--- src/rtl/cam_op_sequencer.sv ---
// cam_op_sequencer: one-command-at-a-time sequencer driving CAM_Subarray pins,
// capturing search tags into an accumulator and returning tag plus hit count.
module cam_op_sequencer #(
  parameter int DATA_W = 32,
  parameter int CMP_AW = 10,
  parameter int PPG_AW = 6,
  parameter int HIT_W  = 6
) (
  input  logic              CLK,
  input  logic              RST_N,
  input  logic              cmd_valid,
  output logic              cmd_ready,
  input  logic [2:0]        cmd_op,
  input  logic              cmd_addr_select,
  input  logic [CMP_AW-1:0] cmd_cmp_addr,
  input  logic [PPG_AW-1:0] cmd_ppg_addr,
  input  logic [1:0]        cmd_cmp_data,
  input  logic [1:0]        cmd_ppg_data,
  input  logic [DATA_W-1:0] cmd_data,
  input  logic [DATA_W-1:0] cmd_tag,
  input  logic              cmd_upd_val,
  input  logic              cmd_chain,
  input  logic [1:0]        cmd_acc,
  output logic              sa_chip_enable,
  output logic [2:0]        sa_operation_mode,
  output logic              sa_addr_select,
  output logic [CMP_AW-1:0] sa_cmp_addr,
  output logic [PPG_AW-1:0] sa_ppg_addr,
  output logic [1:0]        sa_cmp_data,
  output logic [1:0]        sa_ppg_data,
  output logic [DATA_W-1:0] sa_data_in,
  output logic [DATA_W-1:0] sa_tag_in,
  output logic              sa_update_signal,
  input  logic [DATA_W-1:0] sa_tag_out,
  output logic              rsp_valid,
  input  logic              rsp_ready,
  output logic [DATA_W-1:0] rsp_tag,
  output logic [HIT_W-1:0]  rsp_hits,
  output logic              rsp_err
);
  typedef enum logic [2:0] {IDLE, ISSUE, CAPTURE, UPDATE, RESP} state_t;
  state_t state_q, state_d;
  logic wr_q, chain_q, upd_q;
  logic [1:0] accm_q;
  logic [DATA_W-1:0] acc_q, acc_d;
  logic [HIT_W-1:0] hits_q, hits_d;
  logic accept, illegal;
  assign accept  = cmd_valid && cmd_ready;
  assign illegal = cmd_op == 3'b111;
  assign rsp_tag  = acc_q;
  assign rsp_hits = hits_q;
  always_comb begin
    state_d = state_q;
    acc_d   = acc_q;
    hits_d  = hits_q;
    unique case (state_q)
      IDLE:    state_d = accept ? (illegal ? RESP : ISSUE) : IDLE;
      ISSUE:   state_d = wr_q ? RESP : CAPTURE;
      CAPTURE: begin
        acc_d   = accm_q == 2'b01 ? acc_q & sa_tag_out :
                  accm_q == 2'b10 ? acc_q | sa_tag_out : sa_tag_out;
        hits_d  = HIT_W'($countones(acc_d));
        state_d = chain_q ? UPDATE : RESP;
      end
      UPDATE:  state_d = RESP;
      RESP:    state_d = rsp_ready ? IDLE : RESP;
      default: state_d = IDLE;
    endcase
  end
  always_ff @(posedge CLK or negedge RST_N) begin
    if (!RST_N) begin
      state_q           <= IDLE;
      wr_q              <= 1'b0;
      chain_q           <= 1'b0;
      upd_q             <= 1'b0;
      accm_q            <= 2'b00;
      acc_q             <= '0;
      hits_q            <= '0;
      cmd_ready         <= 1'b0;
      rsp_valid         <= 1'b0;
      rsp_err           <= 1'b0;
      sa_chip_enable    <= 1'b0;
      sa_operation_mode <= 3'b000;
      sa_addr_select    <= 1'b0;
      sa_cmp_addr       <= '0;
      sa_ppg_addr       <= '0;
      sa_cmp_data       <= 2'b00;
      sa_ppg_data       <= 2'b00;
      sa_data_in        <= '0;
      sa_tag_in         <= '0;
      sa_update_signal  <= 1'b0;
    end else begin
      state_q        <= state_d;
      acc_q          <= acc_d;
      hits_q         <= hits_d;
      cmd_ready      <= state_d == IDLE;
      rsp_valid      <= state_d == RESP;
      sa_chip_enable <= state_d == ISSUE || state_d == UPDATE;
      if (state_q == RESP && rsp_ready) rsp_err <= 1'b0;
      if (state_q == IDLE && accept) begin
        wr_q    <= cmd_op[2:1] == 2'b00;
        chain_q <= cmd_chain;
        upd_q   <= cmd_upd_val;
        accm_q  <= cmd_acc;
        rsp_err <= illegal;
        // illegal commands never reach the array, so its pins keep their last value
        if (!illegal) begin
          sa_operation_mode <= cmd_op;
          sa_addr_select    <= cmd_addr_select;
          sa_cmp_addr       <= cmd_cmp_addr;
          sa_ppg_addr       <= cmd_ppg_addr;
          sa_cmp_data       <= cmd_cmp_data;
          sa_ppg_data       <= cmd_ppg_data;
          sa_data_in        <= cmd_data;
          sa_tag_in         <= cmd_tag;
          sa_update_signal  <= cmd_upd_val;
        end
      end
      if (state_d == UPDATE) begin
        sa_operation_mode <= 3'b001;
        sa_addr_select    <= 1'b0;
        sa_tag_in         <= acc_d;
        sa_update_signal  <= upd_q;
      end
    end
  end
endmodule

--- config.mk ---
export PLATFORM = ihp-sg13g2
export DESIGN_NAME = cam_op_sequencer
export DESIGN_NICKNAME = d
export VERILOG_FILES = /design/src/rtl/cam_op_sequencer.sv
export SDC_FILE = /design/constraint.sdc
export NUM_CORES = 1
export LEC_CHECK = 0
export BUFFER_PORTS_ARGS = -buffer_cell sg13g2_buf_4
export CAP_MARGIN = 20
export CORE_MARGIN = 18
export CORE_UTILIZATION = 30
export DETAILED_ROUTE_END_ITERATION = 16
export PLACE_DENSITY = 0.53
export SLEW_MARGIN = 10
export SYNTH_ARGS = -nofsm -noshare
export SYNTH_HDL_FRONTEND = slang
export SYNTH_SLANG_ARGS = --single-unit
export TNS_END_PERCENT = 10
--- constraint.sdc ---
create_clock -name CLK -period 3.55 [get_ports CLK]
set_input_delay 0.355 -clock CLK [delete_from_list [all_inputs] [get_ports CLK]]
set_output_delay 0.355 -clock CLK [all_outputs]
set_load 0.05 [all_outputs]
==> metrics.md, run 1 <==
| Metric | Value |
|---|---|
| Reg2reg path depth | 17 |
| GPL Wtd Cong | around 0.57 |
| Die Ht | about 250 um |
| Number of remaining DRC errors | 0 |
| Starting Density | 30.2% |
| Req. time, crit path | roughly 3.8 ns |
| Hpwl dp | roughly 31000 um |
| Largest net degree at the start of global routing | 17 |
| Clk root buf | buf_8 |
| Vias/cell | around 6 |
| Sequential fraction of the synthesis area | between 40% and 50% |
| Failing checks | fanout limit |
| TritonCTS clock tree | done |
| Worst-margin pin slew | between 0.4 and 0.5 ns |
| Mapped Area | between 0.01 and 0.015 mm2 |
| Critical path type | reg -> reg |
| Arrival time worst endpoint | roughly 3.5 ns |
| Relative slew slack | 82.8% |
| CP max stage delay | about 0.35 ns |
| RR Startpoint | accm_q[1] |
| Worst hold start | cmd_addr_select |
| Number of max-fanout violations in the final report | 1 |
| Largest family of logic cells by synthesized area | compound AO/OA/AOI/OAI gates |
| XOR/XNOR Fraction of Synth Area | 4.34% |
| Metal4 routed WL | approximately 600 um |
| Hold Buf Count CTS | 0 |
| Detailed Routing Iterations Pass 1 | 4 |
| Final Cycle Share | between 90% and 100% |
| Worst path bufs/invs | 1 |
| Total Wirelength | about 38000 um |
| CP Cell Sequence | nor2b_2 -> buf_1 -> o21ai_1 -> and3_1 -> o21ai_1 -> xor2_1 -> xnor2_1 -> mux2_1 -> and3_1 -> o21ai_1 -> mux2_1 -> nand4_1 -> xnor2_1 -> a21o_1 -> a21o_2 -> and4_1 -> nor4_2 |
| Clock Latency Late Sink | ~0.37 ns |
| Metal3 Wirelength | between 15000 and 20000 um |
| Hold endpoint | sa_addr_select |
| IO Count | around 260 |
| Crit path max-delay family | compound AO/OA/AOI/OAI gates |
| Startpoint types | flip-flop |
| Area leader, netlist | dfrbpq_1 |
| Worst-path fanout max | 8 |
| RSZ-0062 raised after global routing | no |
| Clk slew on worst S/H paths | approximately 0.03 ns |
| Status | complete, but fails checks |
| Final layout net count | 1284 |
| Vias post-DR | between 6000 and 7000 |
| Yosys reg bits | around 140 |
| First-pass GRT wire length | roughly 56000 um |
| Number of global-route vias before repair | around 7300 |
| Routed WL per cell | 32.7 um |
| Postcts setup bufs | 0 |
| Num tapcells | 0 |
| Synth-to-Final Area Change | 36.9% |
| Post-Synthesis Cells | around 840 |
| All-Layer GR Usage | approximately 7.7% |
| Post-synth top area share | 47.8% |
| Main synth FF type | dfrbpq_1 |
| Hold Path Class | in -> reg |
| Synth Area per Inst | ~17 um2 |
| Setup TNS | 0 ns |
| Post-route cell area | between 0.015 and 0.02 mm2 |
| Worst r2r dst | rsp_hits[4] |
| Critical Path Most Common Cell | o21ai_1 |
| Register-to-Register Setup Slack | about 0.30 ns |
| Crit-path slowest cell | xnor2_1 |
| Core ar. | between 0.04 and 0.05 mm2 |
| Htree depth | 5 |
| Final Skew | 0.00754 ns |
| Num rows | 57 |
| Synth warn | 1 |
| Net Count, Synth | 970 |
| CTS max path bufs | 3 |
| Grt total ovfl | 0 |
| Die ar. | between 0.06 and 0.07 mm2 |
| Clock sink total | 137 |
| Compound-Gate Fraction of Synth Area | 16.1% |
| Port Buffers | between 200 and 300 |
| Die W | between 200 and 300 um |
| Final hold violations | 0 |
| N_diodes | 0 |
| Slew Viols, Final | 0 |
| Fin crit period | 3.25 ns |
| DR iter-0 viols | about 290 |
| # resized after CTS | 0 |
| Highest clock rate | between 300 and 400 MHz |
| Area contributors post-synth | dfrbpq_1, mux2_1, o21ai_1, nand2_1, a22oi_1 |
| Final setup violation count | 0 |
| Initial antenna violation count | 0 |
| Worst setup EP type | flip-flop |
| Placement Cell Area | around 0.018 mm2 |
| Post-synthesis simple-gate area fraction | 13.4% |
| Hold path depth | 3 |
| Mux cell area share after synthesis | between 10% and 20% |
| CTS Buf Count | 49 |
| Post-DRT Antenna Nets | 0 |
| Max-Cap Viols | 0 |
| Share of cells above drive strength 1 | ~28% |
| Routed length on Metal2 | 19900 um |
| Netlist cell types | 36 |
==> kinds of logic after synthesis <==
family | count (synthesis)
xor gates and xnor gates | 42
buffers and inverters | 123
DFF | 137
AOI/OAI and AO/OA | 233
muxes | 90
and+or+nand+nor | 217
==> worst reg2reg max path, stage delays in order, from the launching register on <==
cell,delay [ns]
dfrbpq_1,0.23
nor2b_2,0.19
buf_1,0.20
o21ai_1,0.10
and3_1,0.10
o21ai_1,0.11
xor2_1,0.28
xnor2_1,0.35
mux2_1,0.25
and3_1,0.12
o21ai_1,0.22
mux2_1,0.16
nand4_1,0.10
xnor2_1,0.14
a21o_1,0.20
a21o_2,0.17
and4_1,0.09
nor4_2,0.10
==> cell usage after synthesis (10+ instances only) <==
library cell  number
a21o_1            12
a21oi_1           29
a22oi_1           43
and2_1            18
buf_1             53
dfrbpq_1         137
inv_1             58
mux2_1            90
nand2_1           75
nand3_1           16
nand4_1           10
nor2_1            34
nor3_1            11
o21ai_1          144
or2_1             18
xnor2_1           29
xor2_1            13
==> area by class of cell <==
| type | instances | area [um2] |
|---|---|---|
| Timing Repair Buffer | 328 | 4260 |
| Clock inverter | 9 | 49.0 |
| Sequential cell | 137 | 6710 |
| Clock buffer | 49 | 1500 |
| Inverter | 58 | 316 |
| Multi-Input combinational cell | 582 | 6390 |
| Fill cell | 2862 | 27300 |
==> metal layers <==
metal	global-route usage [%]	vias up	share of wire, %
Metal1	-	3652	-
Metal2	18.7	3171	52
Metal3	12.8	96	46
Metal4	0.0406	0	1.6
Metal5	0	-	0
==> state kept, by name, summed over array words and instances (netlist names) <==
| name | count |
|---|---|
| rsp_err | 1 |
| sa_addr_select | 1 |
| sa_update_signal | 1 |
| rsp_hits | 6 |
| cmd_ready | 1 |
| sa_cmp_addr | 10 |
| state_q | 2 |
| chain_q | 1 |
| accm_q | 2 |
| sa_ppg_addr | 6 |
| wr_q | 1 |
| sa_operation_mode | 3 |
| sa_data_in | 32 |
| upd_q | 1 |
| sa_ppg_data | 2 |
| sa_cmp_data | 2 |
| rsp_valid | 1 |
| rsp_tag | 32 |
| sa_tag_in | 32 |
==> layout by cell type (no fill, tap or decap), types with 7 or more instances in the layout <==
cell / n
nor2_1: 34
nand2_1: 75
dfrbpq_1: 137
a22oi_1: 43
inv_1: 67
xnor2_1: 29
nand4_1: 10
nor3_1: 11
o21ai_1: 144
or2_1: 18
buf_16: 16
a21oi_1: 29
and2_1: 18
mux2_1: 90
buf_8: 33
nand2b_1: 9
buf_1: 65
buf_4: 258
nand3_1: 16
xor2_1: 13
and3_1: 7
a21o_1: 12
==> how the worst max path moves through the flow <==
stage,startpoint,depth (start not counted),to,slack [ns]
global route,accm_q[1],17,rsp_hits[4],0.01
CTS,accm_q[0],17,rsp_hits[5],0.32
finish,accm_q[1],17,rsp_hits[4],0.30
global placement,accm_q[1],17,rsp_hits[4],0.40
detailed placement,accm_q[1],17,rsp_hits[4],0.34
floorplan,sa_tag_out[17],18,rsp_hits[4],0.77
==> metrics by stage <==
step / util [%] / cells / hold slack (ns) / worst slack (ns)
finish: 41.3 / 1163 / 0.155 / 0.295
global route: 41.3 / 1163 / 0.133 / 0.0104
CTS: 41.3 / 1163 / 0.125 / 0.324
detailed placement: 38.0 / 1105 / 0.281 / 0.338
global placement: 38.0 / 1105 / 0.280 / 0.398
floorplan: - / 842 / 0.300 / 0.773
Power of run 1 is left out: the tool's default activity adds up to more than one toggle a clock period on the data nets, which glitch-free logic cannot reach.
==> run 2: changes to the inputs <==
GPL_TIMING_DRIVEN = 0   (was unset)
==> metrics.md, run 2 (synthesized netlist as in run 1, its figures left out) <==
| Metric | Value |
|---|---|
| Routed WL per cell | 34.0 um (+3.8%) |
| Num tapcells | 0 (unchanged) |
| Die W | 252 um (unchanged) |
| Detailed Routing Iterations Pass 1 | 4 (unchanged) |
| Worst-path fanout max | 8 (unchanged) |
| Clock sink total | 137 (unchanged) |
| Worst-margin pin slew | 0.430 ns (+0.000173 ns) |
| Clock Latency Late Sink | 0.38 ns (about the same) |
| CTS max path bufs | 3 (unchanged) |
| Fillers | 2846 (-0.56%) |
| Worst setup EP type | flip-flop |
| Commonest non-fill, non-tap cell in the layout | buf_4 |
| Total Wirelength | 41800 um (+9.8%) |
| Starting Density | 30.2% (unchanged) |
| Clk slew on worst S/H paths | 0.03 ns (about the same) |
| Clk root buf | buf_8 |
| Setup TNS | 0 ns (unchanged) |
| Number of global-route vias before repair | 7626 (+4.6%) |
| Htree depth | 5 (unchanged) |
| Critical path type | reg -> reg |
| Startpoint types | flip-flop |
| Hold Path Class | in -> reg |
| Fin crit period | 3.26 ns (+0.00640 ns) |
| Max-Cap Viols | 0 (unchanged) |
| Synth-to-Final Area Change | 41.9% |
| Arrival time worst endpoint | 3.49 ns (about the same) |
| Relative slew slack | 82.8% (about the same) |
| Grt total ovfl | 0 (unchanged) |
| First-pass GRT wire length | 60400 um (+8.3%) |
| IO Count | 259 (unchanged) |
| All-Layer GR Usage | 8.54% (+0.80 points) |
| Hpwl dp | 33600 um (+7.6%) |
| Hold Buf Count CTS | 0 (unchanged) |
| Most frequent cells in the layout | buf_4, o21ai_1, dfrbpq_1 |
| Highest clock rate | 307 MHz (-0.20%) |
| Core ar. | 0.0465 mm2 (unchanged) |
| Vias post-DR | 7325 (+5.9%) |
| Port Buffers | 251 (-2.7%) |
| Number of max-fanout violations in the final report | 1 (unchanged) |
| Slew Viols, Final | 0 (unchanged) |
| Die ar. | 0.0637 mm2 (unchanged) |
| Failing checks | fanout limit |
| Share of cells above drive strength 1 | 27.8% (+0.20 points) |
| DR iter-0 viols | 326 (+11%) |
| Req. time, crit path | 3.78 ns (about the same) |
| Number of remaining DRC errors | 0 (unchanged) |
| Die Ht | 252 um (unchanged) |
| Final layout net count | 1351 (+5.2%) |
| Num rows | 57 (unchanged) |
| Final Skew | 0.0176 ns (+0.0100 ns) |
| N_diodes | 0 (unchanged) |
| TritonCTS clock tree | done |
| Final hold violations | 0 (unchanged) |
| Vias/cell | 5.96 (+0.10%) |
| Final setup violation count | 0 (unchanged) |
| Largest net degree at the start of global routing | 17 (unchanged) |
| Final Cycle Share | 91.9% (+0.18 points) |
| GPL Wtd Cong | 0.561 (-1.4%) |
| Status | complete, but fails checks |
| CTS Buf Count | 49 (unchanged) |
| Post-DRT Antenna Nets | 0 (unchanged) |
| Initial antenna violation count | 0 (unchanged) |
## run 2: cell types whose count changed in the layout (fill, tap and decap cells not counted), sizes merged
| cell | delta |
|---|---|
| buf | +67 |
## run 2: critical path, stage by stage (launching register included)
cell and delay [ns]:
dfrbpq_2 0.23, nor2b_2 0.14, buf_8 0.11, buf_16 0.07
buf_4 0.12, buf_4 0.12, buf_4 0.12, buf_2 0.11
buf_4 0.14, o21ai_1 0.07, o21ai_1 0.05, buf_2 0.15
a21oi_1 0.11, or4_1 0.23, a21o_1 0.16, nand2_2 0.07
xor2_1 0.16, xnor2_1 0.12, buf_2 0.12, xnor2_1 0.12
a21o_1 0.15, buf_4 0.10, a21o_2 0.12, a21oi_1 0.07
nor4_2 0.14
## run 2: worst paths after layout
kind | from | endpoint | slack (ns) | cells past startpoint
max | accm_q[1] | rsp_hits[4] | 0.29 | 24
min | cmd_addr_select | sa_addr_select | 0.14 | 3
max reg2reg | accm_q[1] | rsp_hits[4] | 0.29 | 24
min reg2reg | rsp_hits[1] | rsp_hits[1] | 0.30 | 2
max in group asynchronous | RST_N | sa_tag_in[5] | 2.23 | 5
min in group asynchronous | RST_N | sa_tag_in[6] | 0.39 | 2
## run 2: area by class of cell
type	count	area (um2)	area share, %
Clock buffer	49	1500	7.54
Clock inverter	9	49.0	0.246
Buffer	65	642	3.22
Sequential cell	137	6710	33.7
Inverter	58	316	1.58
Multi-Input combinational cell	582	6420	32.2
Timing Repair Buffer	330	4300	21.6
## run 2: timing repair
| item | CTS | global route |
|---|---|---|
| gates resized for setup | 8 | 12 |
| setup buffers | 4 | 20 |
| pin swaps | 3 | 10 |
| endpoints found under the setup margin | 6 | 5 |
## run 2: metal layers
metal,GRT usage [%],wire (um),share of wire [%],vias up
Metal1,-,-,-,3793
Metal2,20.8,21700,52,3377
Metal3,14.0,19100,46,155
Metal4,0.135,948,2.3,0
Metal5,0,0,0,-
## run 2: per-stage QoR
stage	hold WS (ns)	utilization, %	cell area (um2)	worst slack [ns]	cells
floorplan	0.300	-	14000	0.773	842
global placement	0.281	38.0	17700	0.326	1093
detailed placement	0.290	38.9	18100	-0.606	1148
CTS	0.127	42.3	19700	0.0224	1210
global route	0.109	42.8	19900	-0.0145	1230
finish	0.144	42.8	19900	0.289	1230
Power of run 2 is left out for the same reason.
==> run 3: changes to the inputs <==
SETUP_SLACK_MARGIN = 0.3   (was unset)
==> metrics.md, run 3 (synthesized netlist as in run 1, its figures left out) <==
| Metric | Value |
|---|---|
| Register-to-Register Setup Slack | 0.48 ns (+0.19 ns) |
| Worst-path fanout max | 6 (-2) |
| Hold path depth | 3 (unchanged) |
| Hold Path Class | in -> reg |
| Num tapcells | 0 (unchanged) |
| Fillers | 2822 (-0.84%) |
| Final Cycle Share | 86.6% (-5.3 points) |
| Most frequent cells in the layout | buf_4, o21ai_1, buf_1 |
| Total Wirelength | 42200 um (+0.97%) |
| Hold endpoint | sa_addr_select |
| Num rows | 57 (unchanged) |
| Final instance count without filler cells | 1258 (+2.3%) |
| Worst path bufs/invs | 5 (-5) |
| Highest clock rate | 325 MHz (+6.1%) |
| Htree depth | 5 (unchanged) |
| Failing checks | fanout limit |
| Clk root buf | buf_8 |
| Sequential cell area | 0.00672 mm2 (about the same) |
| CP Cell Sequence | nor2b_2 -> buf_8 -> buf_16 -> buf_1 -> o21ai_1 -> o21ai_1 -> xor2_1 -> xnor2_1 -> o21ai_1 -> nand2_2 -> xor2_1 -> xor2_1 -> xnor2_1 -> buf_2 -> xnor2_1 -> a21o_1 -> buf_8 -> a21o_2 -> and4_1 -> nor4_2 |
| GPL Wtd Cong | 0.561 (unchanged) |
| Status | complete, but fails checks |
| Worst r2r dst | rsp_hits[4] |
| Clock Latency Late Sink | 0.38 ns (about the same) |
| Initial antenna violation count | 0 (unchanged) |
| Worst-margin pin slew | 0.455 ns (+0.0250 ns) |
| RR Startpoint | accm_q[1] |
| Crit path max-delay family | XOR/XNOR gates |
| Die Ht | 252 um (unchanged) |
| Arrival time worst endpoint | 3.31 ns (-0.18 ns) |
| Worst setup EP type | flip-flop |
| Die ar. | 0.0637 mm2 (unchanged) |
| All-Layer GR Usage | 8.57% (+0.028 points) |
| Worst hold start | cmd_addr_select |
| RSZ-0062 raised after global routing | yes |
| Number of global-route vias before repair | 7661 (+0.46%) |
| Placed insts | 1148 (unchanged) |
| CTS Buf Count | 49 (unchanged) |
| Pre-CTS WS | -0.606 ns (unchanged) |
| Hpwl dp | 33600 um (unchanged) |
| Slew Viols, Final | 0 (unchanged) |
| Vias/cell | 5.91 (-0.72%) |
| Share of cells above drive strength 1 | 28.1% (+0.26 points) |
| Fin worst setup slack | 0.475 ns (+0.187 ns) |
| Req. time, crit path | 3.78 ns (about the same) |
| Final layout net count | 1379 (+2.1%) |
| N_diodes | 0 (unchanged) |
| Grt total ovfl | 0 (unchanged) |
| Commonest non-fill, non-tap cell in the layout | buf_4 |
| Port Buffers | 251 (unchanged) |
| Die W | 252 um (unchanged) |
| Crit-path slowest cell | xor2_1 |
| Vias post-DR | 7438 (+1.5%) |
| DR iter-0 viols | 370 (+13%) |
| IO Count | 259 (unchanged) |
| Number of remaining DRC errors | 0 (unchanged) |
| CTS max path bufs | 3 (unchanged) |
| First-pass GRT wire length | 60700 um (+0.42%) |
| Clock sink total | 137 (unchanged) |
| Detailed Routing Iterations Pass 1 | 4 (unchanged) |
| Startpoint types | flip-flop |
| Final Skew | 0.0174 ns (-0.000136 ns) |
| Synth-to-Final Area Change | 44.7% |
| CP max stage delay | 0.26 ns (+0.03 ns) |
| Reg2reg path depth | 20 (-17%) |
| Largest net degree at the start of global routing | 17 (unchanged) |
| Routed WL per cell | 33.5 um (-1.3%) |
| Final setup violation count | 0 (unchanged) |
| Post-DRT Antenna Nets | 0 (unchanged) |
| Clk slew on worst S/H paths | 0.03 ns (about the same) |
| Core ar. | 0.0465 mm2 (unchanged) |
| Starting Density | 30.2% (unchanged) |
| Final hold violations | 0 (unchanged) |
| Max-Cap Viols | 0 (unchanged) |
| Relative slew slack | 81.8% (-1.0 points) |
| Fin crit period | 3.07 ns (-0.187 ns) |
| TritonCTS clock tree | done |
| Number of max-fanout violations in the final report | 1 (unchanged) |
| Area of the multi-input gates | 0.00645 mm2 (+0.54%) |
| Critical path type | reg -> reg |
run 3: changes by cell type in the layout (fill, tap and decap cells not counted), moves of 3 or more:
cell     previous run  this run
buf_1             115       141
buf_4             258       254
a21oi_2             1         4
nand2_2             4         7
a21oi_1            29        26
buf_2              14        10
nand2_1            74        71
buf_8              39        48
run 3: layout make-up:
class,count,share of cell area [%]
Buffer,65,3.35
Clock buffer,49,7.40
Clock inverter,9,0.241
Inverter,58,1.55
Multi-Input combinational cell,582,31.7
Sequential cell,137,33.0
Timing Repair Buffer,358,22.7
run 3: worst max-delay path by stage:
stage | slack [ns] | to | cells past startpoint | from
2_1_floorplan | 0.77 | rsp_hits[4] | 18 | sa_tag_out[17]
3_3_place_gp | 0.33 | rsp_hits[4] | 19 | accm_q[1]
3_5_place_dp | -0.61 | rsp_hits[5] | 23 | accm_q[1]
4_1_cts | 0.27 | rsp_hits[4] | 23 | accm_q[1]
5_1_grt | 0.23 | rsp_hits[4] | 21 | accm_q[1]
6_report | 0.48 | rsp_hits[4] | 20 | accm_q[1]
run 3: stage by stage:
step / instance area, um2 / setup TNS, ns / hold slack (ns) / util, %
after floorplan: 14000 / 0 / 0.300 / -
after global placement: 17700 / 0 / 0.281 / 38.0
after detailed placement: 18100 / -2.70 / 0.290 / 38.9
after CTS: 19900 / 0 / 0.127 / 42.7
after global routing: 20300 / 0 / 0.109 / 43.7
final: 20300 / 0 / 0.144 / 43.7
run 3: routing by layer:
layer / global-route usage (%) / part of all wire, % / wire (um)
Metal2: 20.8 / 52 / 21900
Metal3: 14.0 / 45 / 19100
Metal4: 0.135 / 2.6 / 1110
Metal5: 0 / 0 / 0
run 3: repair_timing:
action	4_1_cts	5_1_grt
setup buffers	17	35
gates resized for setup	18	28
endpoints found under the setup margin	6	5
hold buffers	0	0
pin swaps	8	34
run 3: tightest hold or removal path, stage by stage:
cell and delay (ns):
buf_4 0.06, nand2_1 0.03, o21ai_1 0.04
Power of run 3 is left out for the same reason.
